This design was run with modified .lib files in place of the original ASAP7 PDK's. Gate delays, capacitances and power were changed (see the excerpt below), so these are not the results of the original ASAP7. The PDK's .lef, .gds and wire RC files are unchanged.

--- src/rtl/clk_div_monitor.sv ---
// clk_div_monitor: measures high/low/period of a divided clock in clk cycles and checks it against an expected ratio
module clk_div_monitor #(
  parameter int CNT_W      = 8,
  parameter int LOCK_CNT   = 4,
  parameter bit DUTY_CHECK = 1'b1
) (
  input  logic             clk,
  input  logic             rst_n,
  input  logic             en,
  input  logic             div_clk_in,
  input  logic [CNT_W:0]   expected_div,
  output logic [CNT_W-1:0] high_len,
  output logic [CNT_W-1:0] low_len,
  output logic [CNT_W:0]   period,
  output logic             meas_valid,
  output logic             locked,
  output logic             err,
  output logic             timeout
);
  typedef enum logic [1:0] {IDLE, WAIT_RISE, MEAS_HIGH, MEAS_LOW} state_t;
  localparam logic [CNT_W-1:0] CNT_MAX = '1;
  localparam logic [CNT_W-1:0] ONE = {{(CNT_W-1){1'b0}}, 1'b1};
  localparam logic [3:0] LOCK_N = 4'(LOCK_CNT);
  state_t state, state_d;
  logic s1, s2, s3;
  logic [CNT_W-1:0] hcnt, lcnt, diff;
  logic [CNT_W:0] sum;
  logic [3:0] match_cnt;
  logic rise, fall, cap, sat, match;
  assign rise = s2 & ~s3;
  assign fall = ~s2 & s3;
  assign sum = {1'b0, hcnt} + {1'b0, lcnt};
  assign diff = hcnt >= lcnt ? hcnt - lcnt : lcnt - hcnt;
  assign match = (sum == expected_div) && (!DUTY_CHECK || diff <= ONE);
  // two-flop synchronizer plus history flop for edge detection, free-running
  always_ff @(posedge clk or negedge rst_n)
    if (!rst_n) {s1, s2, s3} <= 3'b000;
    else {s1, s2, s3} <= {div_clk_in, s1, s2};
  // state register
  always_ff @(posedge clk or negedge rst_n)
    if (!rst_n) state <= IDLE;
    else state <= state_d;
  // next state, capture strobe and saturation detect; an edge beats saturation
  always_comb begin
    state_d = state;
    cap = 1'b0;
    sat = 1'b0;
    if (!en) state_d = IDLE;
    else case (state)
      IDLE:      state_d = WAIT_RISE;
      WAIT_RISE: state_d = rise ? MEAS_HIGH : WAIT_RISE;
      MEAS_HIGH: begin
        sat = !fall && hcnt == CNT_MAX;
        state_d = fall ? MEAS_LOW : sat ? WAIT_RISE : MEAS_HIGH;
      end
      MEAS_LOW: begin
        cap = rise;
        sat = !rise && lcnt == CNT_MAX;
        state_d = rise ? MEAS_HIGH : sat ? WAIT_RISE : MEAS_LOW;
      end
      default: state_d = IDLE;
    endcase
  end
  // high/low phase counters; cleared on disable or saturation
  always_ff @(posedge clk or negedge rst_n)
    if (!rst_n) begin
      hcnt <= '0;
      lcnt <= '0;
    end else if (!en || sat) begin
      hcnt <= '0;
      lcnt <= '0;
    end else case (state)
      WAIT_RISE: if (rise) hcnt <= ONE;
      MEAS_HIGH: if (fall) lcnt <= ONE; else hcnt <= hcnt + ONE;
      MEAS_LOW:  if (rise) hcnt <= ONE; else lcnt <= lcnt + ONE;
      default: ;
    endcase
  // measurement capture, pulses and lock tracking
  always_ff @(posedge clk or negedge rst_n)
    if (!rst_n) begin
      high_len <= '0;
      low_len <= '0;
      period <= '0;
      meas_valid <= 1'b0;
      err <= 1'b0;
      timeout <= 1'b0;
      locked <= 1'b0;
      match_cnt <= '0;
    end else begin
      meas_valid <= cap;
      err <= cap & ~match;
      timeout <= sat;
      if (cap) begin
        high_len <= hcnt;
        low_len <= lcnt;
        period <= sum;
      end
      if (!en || sat || (cap && !match)) begin
        locked <= 1'b0;
        match_cnt <= '0;
      end else if (cap) begin
        match_cnt <= match_cnt >= LOCK_N ? LOCK_N : match_cnt + 4'd1;
        if (match_cnt >= LOCK_N - 4'd1) locked <= 1'b1;
      end
    end
endmodule

--- config.mk ---
export PLATFORM = asap7
export DESIGN_NAME = clk_div_monitor
export DESIGN_NICKNAME = d
export VERILOG_FILES = /design/src/rtl/clk_div_monitor.sv
export SDC_FILE = /design/constraint.sdc
export NUM_CORES = 1
export LEC_CHECK = 0
export ABC_AREA = 1
export BC_NLDM_LIB_FILES = /design/modified/asap7sc7p5t_AO_RVT_FF_nldm_211120.lib /design/modified/asap7sc7p5t_INVBUF_RVT_FF_nldm_220122.lib /design/modified/asap7sc7p5t_OA_RVT_FF_nldm_211120.lib /design/modified/asap7sc7p5t_SIMPLE_RVT_FF_nldm_211120.lib /design/modified/asap7sc7p5t_SEQ_RVT_FF_nldm_220123.lib
export BUFFER_PORTS_ARGS = -buffer_cell BUFx4_ASAP7_75t_R
export CAP_MARGIN = 20
export CORE_MARGIN = 0.75
export CORE_UTILIZATION = 45
export CORNER = BC
export CTS_CLUSTER_SIZE = 12
export DETAILED_ROUTE_END_ITERATION = 10
export GPL_TIMING_DRIVEN = 0
export PLACE_DENSITY = 0.69
export SLEW_MARGIN = 20
export SYNTH_ARGS = -nofsm -noshare
export SYNTH_HDL_FRONTEND = slang
export SYNTH_SLANG_ARGS = --single-unit
--- constraint.sdc ---
# times in ps, capacitances in fF
create_clock -name clk -period 460 [get_ports clk]
set_input_delay 69 -clock clk [delete_from_list [all_inputs] [get_ports clk]]
set_output_delay 69 -clock clk [all_outputs]
set_load 1 [all_outputs]
--- asap7_excerpts/config.mk ---
# From asap7/config.mk (excerpt)
# The design's config.mk overrides what is set with ?=.
export DONT_USE_CELLS          = *x1p*_ASAP7* *xp*_ASAP7*
export DONT_USE_CELLS          += SDF* ICG*
export IO_PLACER_H             ?= M4
export IO_PLACER_V             ?= M5
export PLACE_DENSITY ?= 0.60
export MIN_ROUTING_LAYER       ?= M2
export MIN_CLK_ROUTING_LAYER   ?= M4
export MAX_ROUTING_LAYER       ?= M7
--- asap7_excerpts/tech.lef ---
# From asap7/lef/asap7_tech_1x_201209.lef (excerpt)
LAYER M2
  TYPE ROUTING ;
  DIRECTION HORIZONTAL ;
  WIDTH 0.018 ;
  PITCH 0.045 0.036 ;
END M2
LAYER M3
  TYPE ROUTING ;
  DIRECTION VERTICAL ;
  PITCH 0.036 ;
  WIDTH 0.018 ;
END M3
LAYER M4
  TYPE ROUTING ;
  DIRECTION HORIZONTAL ;
  PITCH 0.048 ;
  WIDTH 0.024 ;
END M4
LAYER M5
  TYPE ROUTING ;
  DIRECTION VERTICAL ;
  PITCH 0.048 ;
  WIDTH 0.024 ;
END M5
LAYER M6
  TYPE ROUTING ;
  DIRECTION HORIZONTAL ;
  PITCH 0.064 ;
  WIDTH 0.032 ;
END M6
LAYER M7
  TYPE ROUTING ;
  DIRECTION VERTICAL ;
  PITCH 0.064 ;
  WIDTH 0.032 ;
  TYPE ROUTING ;
  DIRECTION VERTICAL ;
END M7
# From asap7/lef/asap7sc7p5t_28_R_1x_220121a.lef (excerpt)
SITE asap7sc7p5t
  CLASS CORE ;
  SIZE 0.054 BY 0.270 ;
END asap7sc7p5t
--- asap7_excerpts/setRC.tcl ---
# From asap7/setRC.tcl (excerpt)
# Resistance in kohm and capacitance in fF, per um of wire. Final timing uses extracted values instead.
set_layer_rc -layer M2 -resistance 4.62311E-02 -capacitance 1.84542E-01
set_layer_rc -layer M3 -resistance 3.63251E-02 -capacitance 1.53955E-01
set_layer_rc -layer M4 -resistance 2.03083E-02 -capacitance 1.89434E-01
set_layer_rc -layer M5 -resistance 1.93005E-02 -capacitance 1.71593E-01
set_layer_rc -layer M6 -resistance 1.18619E-02 -capacitance 1.76146E-01
set_layer_rc -layer M7 -resistance 1.25311E-02 -capacitance 1.47030E-01
set_wire_rc -signal -resistance 3.23151E-02 -capacitance 1.73323E-01
set_wire_rc -clock -resistance 5.13971E-02 -capacitance 1.44549E-01
--- asap7_excerpts/modified/cells.lib ---
/* modified .lib (not the original values) */
/* Excerpt of the modified library that the flow read. Cells: for some kinds of gate, the type with
   the most total area after synthesis of run 1. Some cells of the worst setup path after synthesis
   of run 1 are included. Some of that path's arcs have their delay table, with only the index
   points near the path's slews and loads. The other tables are samples, cut to their first index
   points. Units and nominal conditions, the same in each file, are given once. Other cells,
   attributes and tables are omitted. */
/* /design/modified/asap7sc7p5t_AO_RVT_FF_nldm_211120.lib (modified) */
library (asap7sc7p5t_AO_RVT_FF_nldm_211120) {
  delay_model : table_lookup;
  capacitive_load_unit (1,ff);
  leakage_power_unit : "1pW";
  time_unit : "1ps";
  voltage_unit : "1V";
  input_threshold_pct_fall : 50;
  input_threshold_pct_rise : 50;
  nom_voltage : 0.77;
  output_threshold_pct_fall : 50;
  output_threshold_pct_rise : 50;
  slew_lower_threshold_pct_fall : 10;
  slew_lower_threshold_pct_rise : 10;
  slew_upper_threshold_pct_fall : 90;
  slew_upper_threshold_pct_rise : 90;
  lu_table_template (delay_template_7x7_x1) {
    variable_1 : input_net_transition;
    variable_2 : total_output_net_capacitance;
  }
  power_lut_template (power_template_7x7_x1) {
    variable_1 : input_transition_time;
    variable_2 : total_output_net_capacitance;
  }
  cell (AO21x1_ASAP7_75t_R) {
    area : 0.08748;
    leakage_power () {
      value : 92.6771;
    }
    pin (Y) {
      direction : output;
      function : "(A1 * A2) + (B)";
      max_capacitance : 46.08;
      internal_power () {
        related_pin : "B";
        when : "(!A1 * !A2)";
        rise_power (power_template_7x7_x1) {
          index_1 ("5, 10, 20");
          index_2 ("0.72, 1.44");
          values ( \
            "0.0959135, 0.100426", \
            "0.0913081, 0.0950211", \
            "0.0886116, 0.0919773" \
          );
        }
      }
    }
    pin (A1) {
      direction : input;
      capacitance : 0.700609;
    }
    pin (A2) {
      direction : input;
      capacitance : 0.716615;
    }
    pin (B) {
      direction : input;
      capacitance : 0.716943;
    }
  }
  cell (AOI21x1_ASAP7_75t_R) {
    area : 0.11664;
    pin (Y) {
      direction : output;
      function : "(!A1 * !B) + (!A2 * !B)";
      max_capacitance : 23.04;
      timing () {
        related_pin : "A2";
        timing_sense : negative_unate;
        timing_type : combinational;
        cell_rise (delay_template_7x7_x1) {
          index_1 ("10, 20");
          index_2 ("5.76, 11.52");
          values ( \
            "24.4856, 41.0418", \
            "27.2816, 43.8137" \
          );
        }
      }
    }
    pin (A1) {
      direction : input;
      capacitance : 1.40096;
    }
    pin (A2) {
      direction : input;
      capacitance : 1.23144;
    }
    pin (B) {
      direction : input;
      capacitance : 1.40303;
    }
  }
}
/* /design/modified/asap7sc7p5t_INVBUF_RVT_FF_nldm_220122.lib (modified) */
library (asap7sc7p5t_INVBUF_RVT_FF_nldm_211120) {
  lu_table_template (delay_template_7x7_x1) {
    variable_1 : input_net_transition;
    variable_2 : total_output_net_capacitance;
  }
  cell (BUFx6f_ASAP7_75t_R) {
    area : 0.1458;
    leakage_power () {
      value : 341.818;
    }
    pin (Y) {
      direction : output;
      function : "A";
      max_capacitance : 184.32;
      timing () {
        related_pin : "A";
        timing_sense : positive_unate;
        timing_type : combinational;
        cell_fall (delay_template_7x7_x1) {
          index_1 ("5, 10, 20");
          index_2 ("5.76, 11.52");
          values ( \
            "20.6042, 24.8522", \
            "23.2254, 27.5048", \
            "28.0313, 32.2323" \
          );
        }
      }
    }
    pin (A) {
      direction : input;
      capacitance : 1.37315;
    }
  }
  cell (INVx1_ASAP7_75t_R) {
    area : 0.04374;
    leakage_power () {
      value : 41.7487;
    }
    pin (Y) {
      direction : output;
      function : "!A";
      max_capacitance : 46.08;
      timing () {
        related_pin : "A";
        timing_sense : negative_unate;
        timing_type : combinational;
        cell_fall (delay_template_7x7_x1) {
          index_1 ("10, 20");
          index_2 ("1.44, 2.88");
          values ( \
            "11.1908, 16.0313", \
            "14.3259, 20.246" \
          );
        }
      }
    }
    pin (A) {
      direction : input;
      capacitance : 0.608507;
    }
  }
}
/* /design/modified/asap7sc7p5t_OA_RVT_FF_nldm_211120.lib (modified) */
library (asap7sc7p5t_OA_RVT_FF_nldm_211120) {
  lu_table_template (delay_template_7x7_x1) {
    variable_1 : input_net_transition;
    variable_2 : total_output_net_capacitance;
  }
  cell (OA21x2_ASAP7_75t_R) {
    area : 0.10206;
    leakage_power () {
      value : 163.382;
    }
    pin (Y) {
      direction : output;
      function : "(A1 * B) + (A2 * B)";
      max_capacitance : 92.16;
      timing () {
        related_pin : "A1";
        timing_sense : positive_unate;
        timing_type : combinational;
        cell_fall (delay_template_7x7_x1) {
          index_1 ("10, 20, 40");
          index_2 ("1.44, 2.88");
          values ( \
            "27.6251, 31.4202", \
            "30.9897, 34.7731", \
            "36.3083, 40.2145" \
          );
        }
      }
    }
    pin (A1) {
      direction : input;
      capacitance : 0.649275;
    }
    pin (A2) {
      direction : input;
      capacitance : 0.680915;
    }
    pin (B) {
      direction : input;
      capacitance : 0.668137;
    }
  }
}
/* /design/modified/asap7sc7p5t_SIMPLE_RVT_FF_nldm_211120.lib (modified) */
library (asap7sc7p5t_SIMPLE_RVT_FF_nldm_250407) {
  lu_table_template (delay_template_7x7) {
    variable_1 : input_net_transition;
    variable_2 : total_output_net_capacitance;
  }
  power_lut_template (power_template_7x7) {
    variable_1 : input_transition_time;
    variable_2 : total_output_net_capacitance;
  }
  cell (AND3x1_ASAP7_75t_R) {
    area : 0.08748;
    cell_leakage_power : 105.106;
    leakage_power () {
      value : 105.106;
    }
    pin (Y) {
      direction : output;
      function : "(A * B * C)";
      max_capacitance : 46.08;
      timing () {
        related_pin : "A";
        timing_sense : positive_unate;
        timing_type : combinational;
        cell_rise (delay_template_7x7) {
          index_1 ("10, 20, 40, 80");
          index_2 ("0.72, 1.44, 2.88");
          values ( \
            "18.3515, 21.0985, 25.808", \
            "21.0374, 23.7988, 28.5232", \
            "24.6554, 27.4445, 32.2907", \
            "29.78, 32.5978, 37.3929" \
          );
        }
      }
    }
    pin (A) {
      direction : input;
      capacitance : 0.692521;
    }
    pin (B) {
      direction : input;
      capacitance : 0.649194;
    }
    pin (C) {
      direction : input;
      capacitance : 0.684142;
    }
  }
  cell (MAJx2_ASAP7_75t_R) {
    area : 0.13122;
    cell_leakage_power : 168.126;
    leakage_power () {
      value : 168.126;
    }
    pin (Y) {
      direction : output;
      function : "(A * B) + (A * C) + (B * C)";
      max_capacitance : 92.16;
      timing () {
        related_pin : "A";
        timing_sense : positive_unate;
        timing_type : combinational;
        cell_rise (delay_template_7x7) {
          index_1 ("5, 10, 20");
          index_2 ("1.44, 2.88");
          values ( \
            "14.7363, 17.0162", \
            "16.0171, 18.2934", \
            "18.5506, 20.8202" \
          );
        }
      }
    }
    pin (A) {
      direction : input;
      capacitance : 0.686493;
    }
    pin (B) {
      direction : input;
      capacitance : 1.30073;
    }
    pin (C) {
      direction : input;
      capacitance : 1.12014;
    }
  }
  cell (NAND2x1_ASAP7_75t_R) {
    area : 0.08748;
    cell_leakage_power : 118.297;
    leakage_power () {
      value : 118.297;
    }
    pin (Y) {
      direction : output;
      function : "(!A) + (!B)";
      max_capacitance : 46.08;
      timing () {
        related_pin : "B";
        timing_sense : negative_unate;
        timing_type : combinational;
        cell_fall (delay_template_7x7) {
          index_1 ("10, 20, 40");
          index_2 ("2.88, 5.76, 11.52");
          values ( \
            "13.169, 20.1287, 33.968", \
            "16.4503, 23.7706, 37.616", \
            "20.6947, 30.1886, 44.9775" \
          );
        }
      }
    }
    pin (A) {
      direction : input;
      capacitance : 1.19767;
    }
    pin (B) {
      direction : input;
      capacitance : 1.19941;
    }
  }
  cell (NOR2x1_ASAP7_75t_R) {
    area : 0.08748;
    cell_leakage_power : 82.5712;
    leakage_power () {
      value : 82.5712;
    }
    pin (Y) {
      direction : output;
      function : "(!A * !B)";
      max_capacitance : 46.08;
      timing () {
        related_pin : "B";
        timing_sense : negative_unate;
        timing_type : combinational;
        cell_rise (delay_template_7x7) {
          index_1 ("5, 10, 20, 40");
          index_2 ("0.72, 1.44, 2.88, 5.76");
          values ( \
            "5.61466, 7.45926, 11.0169, 17.9998", \
            "6.9097, 8.86429, 12.451, 19.46", \
            "8.57162, 11.1883, 15.3863, 22.4301", \
            "10.7982, 14.1995, 19.6809, 28.2847" \
          );
        }
      }
      internal_power () {
        related_pin : "B";
        rise_power (power_template_7x7) {
          index_1 ("5, 10, 20");
          index_2 ("0.72, 1.44");
          values ( \
            "0.512844, 0.524696", \
            "0.499667, 0.509495", \
            "0.497338, 0.502325" \
          );
        }
      }
    }
    pin (A) {
      direction : input;
      capacitance : 1.05676;
    }
    pin (B) {
      direction : input;
      capacitance : 1.07106;
    }
  }
  cell (OR2x2_ASAP7_75t_R) {
    area : 0.08748;
    cell_leakage_power : 97.1871;
    leakage_power () {
      value : 97.1871;
    }
    pin (Y) {
      direction : output;
      function : "(A) + (B)";
      max_capacitance : 92.16;
      timing () {
        related_pin : "A";
        timing_sense : positive_unate;
        timing_type : combinational;
        cell_rise (delay_template_7x7) {
          index_1 ("5, 10");
          index_2 ("1.44, 2.88, 5.76");
          values ( \
            "14.2837, 16.639, 20.7911", \
            "15.8444, 18.1936, 22.3534" \
          );
        }
      }
    }
    pin (A) {
      direction : input;
      capacitance : 0.505225;
    }
    pin (B) {
      direction : input;
      capacitance : 0.503397;
    }
  }
  cell (TIEHIx1_ASAP7_75t_R) {
    area : 0.04374;
    cell_leakage_power : 1.08971;
    leakage_power () {
      value : 1.08971;
    }
    pin (H) {
      direction : output;
      function : "1";
    }
  }
  cell (XOR2x2_ASAP7_75t_R) {
    area : 0.16038;
    cell_leakage_power : 272.856;
    leakage_power () {
      value : 272.856;
    }
    pin (Y) {
      direction : output;
      function : "(A * !B) + (!A * B)";
      max_capacitance : 92.16;
      timing () {
        related_pin : "A";
        timing_sense : non_unate;
        timing_type : combinational;
        cell_rise (delay_template_7x7) {
          index_1 ("5, 10, 20");
          index_2 ("1.44, 2.88, 5.76");
          values ( \
            "38.4923, 42.8002, 50.1337", \
            "40.9374, 45.2522, 52.5841", \
            "45.1897, 49.5082, 56.8447" \
          );
        }
      }
    }
    pin (A) {
      direction : input;
      capacitance : 1.1452;
    }
    pin (B) {
      direction : input;
      capacitance : 1.244;
    }
  }
}
/* /design/modified/asap7sc7p5t_SEQ_RVT_FF_nldm_220123.lib (modified) */
library (asap7sc7p5t_SEQ_RVT_FF_nldm_220123) {
  lu_table_template (delay_template_7x7) {
    variable_1 : input_net_transition;
    variable_2 : total_output_net_capacitance;
  }
  power_lut_template (passive_power_template_7x1) {
    variable_1 : input_transition_time;
  }
  cell (DFFASRHQNx1_ASAP7_75t_R) {
    area : 0.37908;
    leakage_power () {
      value : 318.421;
    }
    pin (QN) {
      direction : output;
      function : "IQN";
      max_capacitance : 46.08;
      timing () {
        related_pin : "CLK";
        timing_sense : non_unate;
        timing_type : rising_edge;
        cell_fall (delay_template_7x7) {
          index_1 ("5, 10, 20");
          index_2 ("0.72, 1.44");
          values ( \
            "33.9658, 37.6099", \
            "35.3908, 39.0394", \
            "37.9968, 41.6397" \
          );
        }
      }
    }
    pin (CLK) {
      direction : input;
      capacitance : 0.442774;
      internal_power () {
        when : "(!D * !RESETN * !SETN * !QN)";
        rise_power (passive_power_template_7x1) {
          index_1 ("5, 10, 20");
          values ( \
            "0.277635, 0.273618, 0.269727" \
          );
        }
      }
    }
    pin (D) {
      direction : input;
      capacitance : 0.548618;
    }
    pin (RESETN) {
      direction : input;
      capacitance : 0.70656;
    }
    pin (SETN) {
      direction : input;
      capacitance : 1.02472;
    }
    ff (IQN,IQNN) {
      clear : "!SETN";
      clocked_on : "CLK";
      next_state : "!D";
      preset : "!RESETN";
    }
  }
}
Results with the modified .lib:
Cells and area after synthesis of run 1, for the excerpt's cell types
Instances and area
  DFFASRHQNx1: count 53, area of all instances 20.091 sq um
  NOR2x1: count 150, area of all instances 13.122 sq um
  AO21x1: count 38, area of all instances 3.324 sq um
  INVx1: count 74, area of all instances 3.237 sq um
  NAND2x1: count 26, area of all instances 2.274 sq um
  AOI21x1: count 18, area of all instances 2.100 sq um
  MAJx2: count 10, area of all instances 1.312 sq um
  OA21x2: count 12, area of all instances 1.225 sq um
  AND3x1: count 11, area of all instances 0.962 sq um
  BUFx6f: count 4, area of all instances 0.583 sq um
  XOR2x2: count 3, area of all instances 0.481 sq um
  OR2x2: count 2, area of all instances 0.175 sq um
  TIEHIx1: count 1, area of all instances 0.044 sq um
  other types (19): count 103, area of all instances 12.335 sq um
  total: count 505, area of all instances 61.265 sq um

Slew, load and delay along the worst setup path after synthesis of run 1
No wires, ideal clock.
Start of the path
  path type: register to register
  launch clock arrival: 0.0 ps
Arcs
  DFFASRHQNx1: timing arc CLK -> QN, edge in and out rise -> fall, slew at the input 0.0 ps, fanout 1, output load 1.37 fF, arc delay 35.8 ps, output arrival 35.8 ps
  BUFx6f: timing arc A -> Y, edge in and out fall -> fall, slew at the input 17.3 ps, fanout 7, output load 7.30 fF, arc delay 27.9 ps, output arrival 63.7 ps
  NOR2x1: timing arc B -> Y, edge in and out fall -> rise, slew at the input 15.3 ps, fanout 2, output load 1.29 fF, arc delay 9.6 ps, output arrival 73.3 ps
  INVx1: timing arc A -> Y, edge in and out rise -> fall, slew at the input 14.1 ps, fanout 2, output load 1.76 fF, arc delay 13.7 ps, output arrival 86.9 ps
  NOR2x1: timing arc B -> Y, edge in and out fall -> rise, slew at the input 17.0 ps, fanout 4, output load 3.52 fF, arc delay 16.1 ps, output arrival 103.0 ps
  AND3x1: timing arc A -> Y, edge in and out rise -> rise, slew at the input 25.0 ps, fanout 2, output load 1.81 fF, arc delay 25.9 ps, output arrival 128.9 ps
  NAND2x1: timing arc B -> Y, edge in and out rise -> fall, slew at the input 17.3 ps, fanout 3, output load 3.62 fF, arc delay 17.4 ps, output arrival 146.3 ps
  NOR2x1: timing arc B -> Y, edge in and out fall -> rise, slew at the input 25.9 ps, fanout 3, output load 2.59 fF, arc delay 15.8 ps, output arrival 162.1 ps
  AND4x1: timing arc A -> Y, edge in and out rise -> rise, slew at the input 21.1 ps, fanout 1, output load 1.07 fF, arc delay 25.9 ps, output arrival 187.9 ps
  NOR2x1: timing arc B -> Y, edge in and out rise -> fall, slew at the input 14.0 ps, fanout 3, output load 4.12 fF, arc delay 15.7 ps, output arrival 203.7 ps
  AND2x2: timing arc A -> Y, edge in and out fall -> fall, slew at the input 24.2 ps, fanout 4, output load 3.78 fF, arc delay 25.9 ps, output arrival 229.5 ps
  AOI21x1: timing arc A2 -> Y, edge in and out fall -> rise, slew at the input 13.9 ps, fanout 7, output load 7.89 fF, arc delay 31.7 ps, output arrival 261.2 ps
  INVx5: timing arc A -> Y, edge in and out rise -> fall, slew at the input 59.8 ps, fanout 7, output load 8.52 fF, arc delay 22.1 ps, output arrival 283.3 ps
  OA21x2: timing arc A1 -> Y, edge in and out fall -> fall, slew at the input 28.9 ps, fanout 1, output load 1.07 fF, arc delay 32.4 ps, output arrival 315.7 ps
  NOR2x1: timing arc B -> Y, edge in and out fall -> rise, slew at the input 11.6 ps, fanout 1, output load 0.55 fF, arc delay 6.7 ps, output arrival 322.4 ps
At the end point
  data arrival time: 322.4 ps
  required time: 446.2 ps
  path slack: 123.8 ps

Results with the modified .lib:
==> impl_metrics.json, run 1 <==
{
  "fillers": 719,
  "synth_ff_type": "DFFASRHQNx1",
  "drive_gt1_share_pct": 22.8,
  "core-area_um2": 132,
  "numPortBuffers": 41,
  "synth.ff_latch_count": 53,
  "dieArea_um2": 173,
  "async_flop_share_pct": 100,
  "fin_crit_sh_pct": 80.3,
  "holdWs_ps": 6.92,
  "required_ps": 519,
  "fin_tns_setup_ps": 0,
  "initial_core_util_pct": 46.5,
  "m4_length_um": 56,
  "hold_viol": 0,
  "synthTopCellsByArea": "DFFASRHQNx1, NOR2x1, NOR3x1, AO21x1, INVx1",
  "netlist_instances": 505,
  "power_density_nw_per_um2": 4780,
  "synth_cell_types": 32,
  "grt_max_degree": 54,
  "setup_viol": 0,
  "cts_resized": 0,
  "ys_warn_count": 1,
  "cts_buffer_depth": 2,
  "finalMaxSlewViolations": 0,
  "wl_m2_um": 438,
  "cts_setup_buffers": 0,
  "clock_skew_ps": 4.90,
  "worstMarginPinSlew_ps": 173,
  "worst-setup-path-type": "flop to flop",
  "die_w_um": 13.2,
  "vdd_drop_max_mv": 2.17,
  "drt-initial-drc-count": 81,
  "die_height_um": 13.2,
  "hp-class": "input port to flop",
  "syn_to_final_growth_pct": 16.4,
  "rows": 42,
  "drtPass1Iterations": 3,
  "leakagePower_uw": 0.0611,
  "clock_latency_ps": 71,
  "grt_pass1_wl_um": 1850,
  "critPathCaptureType": "flop",
  "ioPinCount": 42,
  "nets": 619,
  "cts_hold_buf": 0,
  "startpoint_type": "flop",
  "clk_pin_slew_ps": 31,
  "wl_um": 1110,
  "finalWeightedCongestion": 0.554,
  "via_count": 4122,
  "clock_sinks": 53,
  "synth_area_um2": 61.3,
  "max_slew_margin_pct": 45.8,
  "cts_made_buffers": 5,
  "grt-ovfl-total": 0,
  "antennaDiodeCount": 0,
  "cts_tree": "done",
  "rsz0062_at_grt": "false",
  "yosys.area.top_type_share_pct": 32.8,
  "ant_nets": 0,
  "vias_per_cell": 5.97,
  "fmax_mhz": 2710,
  "final_util_pct": 54.2,
  "min_period_ps": 369,
  "drv_cap": 0,
  "drc": 0,
  "grt_pass1_vias": 4017,
  "hpwlAfterDp_um": 912,
  "wl_per_cell_um": 1.60,
  "dr_wl_m3_um": 594,
  "grtUsageTotal_pct": 8.21,
  "seq_area_frac_synth_pct": 32.8,
  "cts-root-buf": "BUFx4",
  "cp.arrival_ps": 429,
  "htree_levels": 2,
  "yosysTopAreaCell": "DFFASRHQNx1",
  "avgSynthCellArea_um2": 0.121,
  "status": "finished clean",
  "path_max_fanout": 7
}
-- routing by layer --
| metal | track usage [%] | part of all wire [%] |
|---|---|---|
| M4 | 1.80 | 5.1 |
| M6 | 0 | 0 |
| M2 | 18.1 | 40 |
| M7 | 0 | 0 |
| M5 | 1.56 | 1.4 |
| M3 | 18.1 | 54 |
-- area by class of cell --
cell class / instances / area, um2 / share of cell area, %
Tie cell: 53 / 2.32 / 3.25
Tap cell: 84 / 2.45 / 3.43
Clock buffer: 8 / 1.15 / 1.61
Sequential cell: 53 / 20.1 / 28.2
Buffer: 13 / 1.37 / 1.92
Multi-Input combinational cell: 343 / 35.2 / 49.3
Inverter: 95 / 4.56 / 6.40
Timing Repair Buffer: 41 / 4.18 / 5.87
-- Yosys cell counts, types with 3 or more instances --
library cell,n
OA21x2,12
MAJx2,10
NAND2x1,26
NOR2x2,13
NOR2x1,150
NOR3x1,26
AND2x2,10
AOI21x1,18
XOR2x2,3
AO21x1,38
OAI21x1,5
AND3x1,11
BUFx4f,3
BUFx2,6
INVx2,17
AOI22x1,3
AO32x1,4
DFFASRHQNx1,53
INVx1,74
NAND2x2,4
NAND3x1,3
BUFx6f,4
-- cells by family after synthesis --
family,Yosys count,synth area share (%)
other cells,1,0.0714
buf+inv,108,9.69
fa+ha+maj,11,2.48
simple gates,247,40.4
xor+xnor,3,0.785
flops,53,32.8
compound gates,82,13.8
-- critical path: stages, from the launching register on --
cell         delay, ps
DFFASRHQNx1         42
BUFx4f              31
NOR2x1              14
NAND2x1             15
NOR2x1              11
INVx2               14
NOR2x1              18
AND3x1              33
AND3x1              28
NOR2x1              19
AND2x2              27
AOI21x1             34
INVx5               25
OA21x2              35
NOR2x1               7
-- sequential cells by signal, indices dropped and copies added, names as in the netlist --
signal      count
timeout         1
s1              1
locked          1
state           2
match_cnt       3
s3              1
err             1
meas_valid      1
hcnt            8
high_len        8
s2              1
period          9
lcnt            8
low_len         8
-- cell usage in the layout (no fill, tap or decap), drive strengths merged --
cell type	n
OAI21	5
MAJ	10
AOI211	1
AO32	4
AND2	10
NAND2	30
AOI22	3
AND3	11
OA22	1
XOR2	3
NOR2	163
FA	1
TIEHI	53
OR4	1
DFFASRHQN	53
OA21	12
AOI21	18
OR2	2
AO21	38
AND4	1
NAND3	3
NOR3	26
INV	95
BUF	62
-- path summary, 6_finish.rpt --
| kind | endpoint | slack [ps] | startpoint | depth (start not counted) |
|---|---|---|---|---|
| max | lcnt[5] | 91 | hcnt[0] | 14 |
| min | s1 | 7 | div_clk_in | 1 |
| max reg2reg | lcnt[5] | 91 | hcnt[0] | 14 |
| min reg2reg | s2 | 29 | s1 | 1 |
| max in group asynchronous | hcnt[7] | 388 | rst_n | 1 |
| min in group asynchronous | period[7] | 22 | rst_n | 1 |
-- power by group --
group | internal, uW | leakage (uW) | switching (uW) | total [uW]
sequential | 124 | 0.00985 | 13.3 | 137
combinational | 47.8 | 0.0500 | 56.2 | 104
clock | 46.7 | 0.00130 | 52.6 | 99.2
-- per-stage QoR --
step	power, uW	worst slack (ps)	instance area [um2]	instances
detailed placement	246	98.2	70.2	682
floorplan	210	124	63.5	557
finish	341	90.5	71.3	690
global route	356	78.5	71.3	690
CTS	345	91.5	71.3	690
global placement	244	100	70.2	682
No activity file was read; power rests on OpenSTA's default activity.
==> run 2: changes to the inputs <==
--- a/config.mk
+++ b/config.mk
@@ -15,7 +15,7 @@
 export CTS_CLUSTER_SIZE = 12
 export DETAILED_ROUTE_END_ITERATION = 10
 export GPL_TIMING_DRIVEN = 0
-export PLACE_DENSITY = 0.69
+export PLACE_DENSITY = 0.71
 export SLEW_MARGIN = 20
 export SYNTH_ARGS = -nofsm -noshare
 export SYNTH_HDL_FRONTEND = slang
==> constraint.sdc (replaced) <==
# times in ps, capacitances in fF
create_clock -name clk -period 330 [get_ports clk]
set_input_delay 49.5 -clock clk [delete_from_list [all_inputs] [get_ports clk]]
set_output_delay 49.5 -clock clk [all_outputs]
set_load 1 [all_outputs]
Results with the modified .lib:
==> impl_metrics.json, run 2 (same netlist as run 1, synthesis figures left out) <==
{
  "setup_viol": 3,
  "fmax_mhz": 2960,
  "drtPass1Iterations": 3,
  "worstMarginPinSlew_ps": 181,
  "finalMaxSlewViolations": 0,
  "layout.cells.non_filler": 756,
  "worstSetupEndpoint": "match_cnt[1]",
  "leakagePower_uw": 0.0746,
  "die_height_um": 13.2,
  "rsz0062_at_grt": "true",
  "fin_crit_sh_pct": 102,
  "clock_latency_ps": 72,
  "min_period_ps": 338,
  "dp_cells": 682,
  "cts_tree": "done",
  "hp-class": "input port to async pin",
  "max_stage_delay_ps": 55,
  "finalWeightedCongestion": 0.553,
  "cp.arrival_ps": 398,
  "grt_max_degree": 54,
  "fin_tns_setup_ps": -22.0,
  "clk_pin_slew_ps": 32,
  "largest_register": "period",
  "dieArea_um2": 173,
  "r2r_slack_ps": -8,
  "violations": "setup timing",
  "fillers": 732,
  "die_w_um": 13.2,
  "grtUsageTotal_pct": 8.96,
  "nets": 685,
  "worst-setup-path-type": "flop to flop",
  "clock_skew_ps": 5.78,
  "cts_buffer_depth": 2,
  "via_count": 4526,
  "critical_path.startpoint": "hcnt[1]",
  "final_cell_mix": "NOR2x1, INVx1, BUFx3, DFFASRHQNx1, TIEHIx1",
  "numPortBuffers": 41,
  "power_density_nw_per_um2": 5850,
  "core-area_um2": 132,
  "ioPinCount": 42,
  "cpLargestDelayFamily": "simple AND/OR/NAND/NOR gates",
  "hold_viol": 0,
  "grt_pass1_vias": 4379,
  "required_ps": 391,
  "antennaDiodeCount": 0,
  "grt.m2_usage_pct": 19.3,
  "cp.depth": 14,
  "grtUsagem3_pct": 20.3,
  "drc": 0,
  "cp_slowest_cell": "DFFASRHQNx1",
  "grt-ovfl-total": 0,
  "drive_gt1_share_pct": 33.0,
  "drv_cap": 0,
  "htree_levels": 2,
  "status": "finished, violations left",
  "startpoint_type": "flop",
  "hpwlAfterDp_um": 904,
  "clock_sinks": 53,
  "wl_um": 1190,
  "power.total_uw": 457,
  "worstRegToRegCells": 14,
  "initial_core_util_pct": 46.5,
  "r2r_start": "hcnt[1]",
  "syn_to_final_growth_pct": 27.6,
  "vias_per_cell": 5.99,
  "wl_per_cell_um": 1.57,
  "cp_common_cell": "NAND2x1",
  "gr-usage-m4_pct": 1.64,
  "max_slew_margin_pct": 43.3,
  "r2r-end": "match_cnt[1]",
  "ant_nets": 0,
  "fin_area_um2": 78.1,
  "vdd_drop_max_mv": 3.14,
  "crit_buf_inv": 1,
  "critPathCaptureType": "flop",
  "largest_reg_flops": 9,
  "gr-max-usage-layer": "M3",
  "grt_pass1_wl_um": 2020,
  "worst_slack_ps": -7.74,
  "path_cells": "INVx3 > FAx1 > XOR2x2 > AND3x1 > NAND2x1 > NOR3x1 > NAND2x1 > NOR3x1 > NAND2x1 > NOR2x1 > AOI21x1 > NOR2x1 > NAND2x1 > NOR2x1",
  "dpl_cell_area_um2": 70.2,
  "rows": 42,
  "drt-initial-drc-count": 74,
  "cts-root-buf": "BUFx4",
  "path_max_fanout": 5,
  "layout_commonest_cell": "NOR2x1",
  "cts_made_buffers": 5,
  "dp_slack_ps": -31.8
}
-- run 2: cell count changes in the layout (fill, tap and decap cells not counted), sizes merged --
cell	change
INV	+1
BUF	+65
-- run 2: what timing repair did --
action,4_1_cts,5_1_grt
hold buffers,1,0
gates resized for setup,32,8
pin swaps,34,19
hold endpoints to repair,1,0
endpoints found under the setup margin,16,14
setup buffers,63,6
-- run 2: worst reg2reg max path, delay by kind of cell, from the launching register on --
family	cells	stage delay (ps)
compound gates	1	23
xor+xnor	1	55
fa+ha+maj	1	51
buf+inv	1	24
flops	1	55
simple gates	10	119
-- run 2: area by class of cell --
cell class / count / area, um2 / share of cell area [%]
multi-input cells: 343 / 36.0 / 46.1
plain buffers: 9 / 0.875 / 1.12
repair buffers: 111 / 10.7 / 13.7
flip-flops and latches: 53 / 20.1 / 25.7
clock inverters: 1 / 0.102 / 0.131
inverters: 95 / 4.90 / 6.27
well taps: 84 / 2.45 / 3.13
clock buffers: 7 / 0.729 / 0.933
tie cells: 53 / 2.32 / 2.97
-- run 2: metal layers --
layer	vias up	routed length (um)	share of wire (%)
M1	1831	-	-
M2	2478	444	37
M3	193	655	55
M4	24	72	6.1
M5	0	18	1.5
M6	0	0	0
M7	-	0	0
-- run 2: worst min-delay path by stage --
stage                from  slack [ps]  cells past startpoint          to
5_1_grt        div_clk_in           1                      2          s1
2_1_floorplan          s1          31                      1          s2
4_1_cts        div_clk_in           3                      2          s1
6_report            rst_n           5                      1  low_len[5]
3_5_place_dp           s1          33                      1          s2
3_3_place_gp           s1          32                      1          s2
-- run 2: per-stage QoR --
stage	hold slack (ps)	utilization, %
5_1_grt	1.22	59.4
2_1_floorplan	30.8	-
3_3_place_gp	32.0	53.4
6_report	4.51	59.4
3_5_place_dp	33.1	53.4
4_1_cts	3.46	58.8
-- run 2: power breakdown --
part	leakage, uW	total (uW)	internal, uW	switching, uW
logic	0.0639	151	70.6	80.0
registers	0.00985	193	173	19.6
clock network	0.000831	114	39.4	74.4
==> run 3: changes to the inputs <==
==> constraint.sdc (replaced) <==
# times in ps, capacitances in fF
create_clock -name clk -period 279 [get_ports clk]
set_input_delay 41.85 -clock clk [delete_from_list [all_inputs] [get_ports clk]]
set_output_delay 41.85 -clock clk [all_outputs]
set_load 1 [all_outputs]
Results with the modified .lib:
==> impl_metrics.json, run 3 (same netlist as run 1, synthesis figures left out) <==
{
  "status": "finished, violations left",
  "violations": "hold timing, setup timing",
  "fmax_mhz": 2920,
  "clk_pin_slew_ps": 32,
  "m4_length_um": 77,
  "leakagePower_uw": 0.0769,
  "p_int_uw": 338,
  "cts_buffer_depth": 2,
  "cpLargestDelayFamily": "simple AND/OR/NAND/NOR gates",
  "startpoint_type": "flop",
  "path_cells": "BUFx3 > NOR2x1 > NAND2x1 > NOR2x1 > INVx3 > NOR2x2 > AND3x4 > AND3x1 > NOR2x1 > AND2x4 > AOI21x1 > BUFx6f > INVx5 > BUFx6f > AOI22x1 > INVx1",
  "grt-ovfl-total": 0,
  "power_density_nw_per_um2": 6860,
  "ant_nets": 0,
  "swShare_pct": 38.1,
  "numPortBuffers": 41,
  "clock_skew_ps": 4.89,
  "dp_cells": 682,
  "fin_area_um2": 79.7,
  "min_period_ps": 343,
  "drc": 0,
  "nets": 691,
  "clkPwrFrac_pct": 24.6,
  "wl_per_cell_um": 1.61,
  "cts_tree": "done",
  "holdWs_ps": -4.66,
  "path_max_fanout": 4,
  "hp-class": "input port to async pin",
  "worst_slack_ps": -64.0,
  "fin_crit_sh_pct": 123,
  "core-area_um2": 132,
  "clock_latency_ps": 72,
  "drtPass1Iterations": 2,
  "crit_buf_inv": 6,
  "drv_cap": 0,
  "vias_per_cell": 5.93,
  "die_height_um": 13.2,
  "required_ps": 348,
  "vdd_drop_max_mv": 3.17,
  "layout_commonest_cell": "NOR2x1",
  "rsz0062_at_grt": "true",
  "comb_power_share_pct": 33.9,
  "grtUsageTotal_pct": 8.93,
  "max_stage_delay_ps": 61,
  "dieArea_um2": 173,
  "worstMarginPinSlew_ps": 158,
  "fillers": 674,
  "wl_um": 1230,
  "grt_pass1_vias": 4223,
  "clock_sinks": 53,
  "cp_slowest_cell": "DFFASRHQNx1",
  "htree_levels": 2,
  "finalMaxSlewViolations": 0,
  "finalWeightedCongestion": 0.540,
  "die_w_um": 13.2,
  "initial_core_util_pct": 46.5,
  "ioPinCount": 42,
  "grt_max_degree": 54,
  "dp_slack_ps": -76.7,
  "layout.area.seq_um2": 20.1,
  "drive_gt1_share_pct": 34.5,
  "cp.arrival_ps": 412,
  "cts_made_buffers": 5,
  "seqPwrFrac_pct": 41.5,
  "largest_reg_flops": 9,
  "cp_common_cell": "NOR2x1",
  "cts-root-buf": "BUFx4",
  "syn_to_final_growth_pct": 30.1,
  "hpwlAfterDp_um": 919,
  "dpl_cell_area_um2": 70.8,
  "switchingPower_uw": 208,
  "max_slew_margin_pct": 50.5,
  "final_cell_mix": "NOR2x1, INVx1, BUFx3, DFFASRHQNx1, TIEHIx1",
  "power.total_uw": 547,
  "antennaDiodeCount": 0,
  "via_count": 4522,
  "hold_viol": 6,
  "grt_pass1_wl_um": 2000,
  "layout.cells.non_filler": 762,
  "rows": 42,
  "topRoutingLayerUsed": "M5",
  "critPathCaptureType": "flop",
  "multi_input_area_um2": 36.4,
  "worst-setup-path-type": "flop to flop",
  "dr_wl_m3_um": 663,
  "largest_register": "period",
  "setup_viol": 22,
  "drt-initial-drc-count": 57,
  "wl_m2_um": 463
}
-- run 3: layout make-up --
cell class              instances  share of cell area (%)
plain buffers                  10                    1.28
well taps                      84                    3.07
multi-input cells             343                    45.7
clock inverters                 1                   0.128
clock buffers                   7                   0.915
repair buffers                116                    14.5
inverters                      95                    6.22
tie cells                      53                    2.91
flip-flops and latches         53                    25.2
-- run 3: power groups by stage --
stage | logic [uW] | clock network, uW | registers [uW]
floorplan | 118 | 0 | 230
CTS | 184 | 138 | 227
detailed placement | 174 | 0 | 232
global route | 196 | 148 | 229
finish | 185 | 135 | 227
global placement | 172 | 0 | 232
-- run 3: final timing paths --
path | start | end | slack, ps | cells past startpoint
max | hcnt[1] | lcnt[1] | -64 | 16
min | rst_n | period[6] | -5 | 1
max reg2reg | hcnt[1] | lcnt[1] | -64 | 16
min reg2reg | s1 | s2 | 32 | 1
max in group asynchronous | rst_n | lcnt[6] | 239 | 1
min in group clk | en | state[0] | 9 | 2
-- run 3: routing by layer --
layer  vias up  track usage [%]
M7           -                0
M6           0                0
M5           0             1.94
M4          26             2.08
M3         170             19.4
M2        2484             19.7
M1        1842                -
-- run 3: metrics by stage --
step                      setup TNS [ps]  utilization, %
final                              -1016            60.5
after global routing               -1194            60.5
after CTS                           -660            59.3
after detailed placement            -914            53.8
after global placement              -883            53.8
after floorplan                     -436               -
-- run 3: what timing repair did --
action / in CTS / in global routing
hold buffers: 2 / 0
endpoints found under the setup margin: 22 / 21
setup buffers: 57 / 16
pin swaps: 36 / 28
gates resized for setup: 29 / 12
endpoints found under the hold margin: 1 / 0
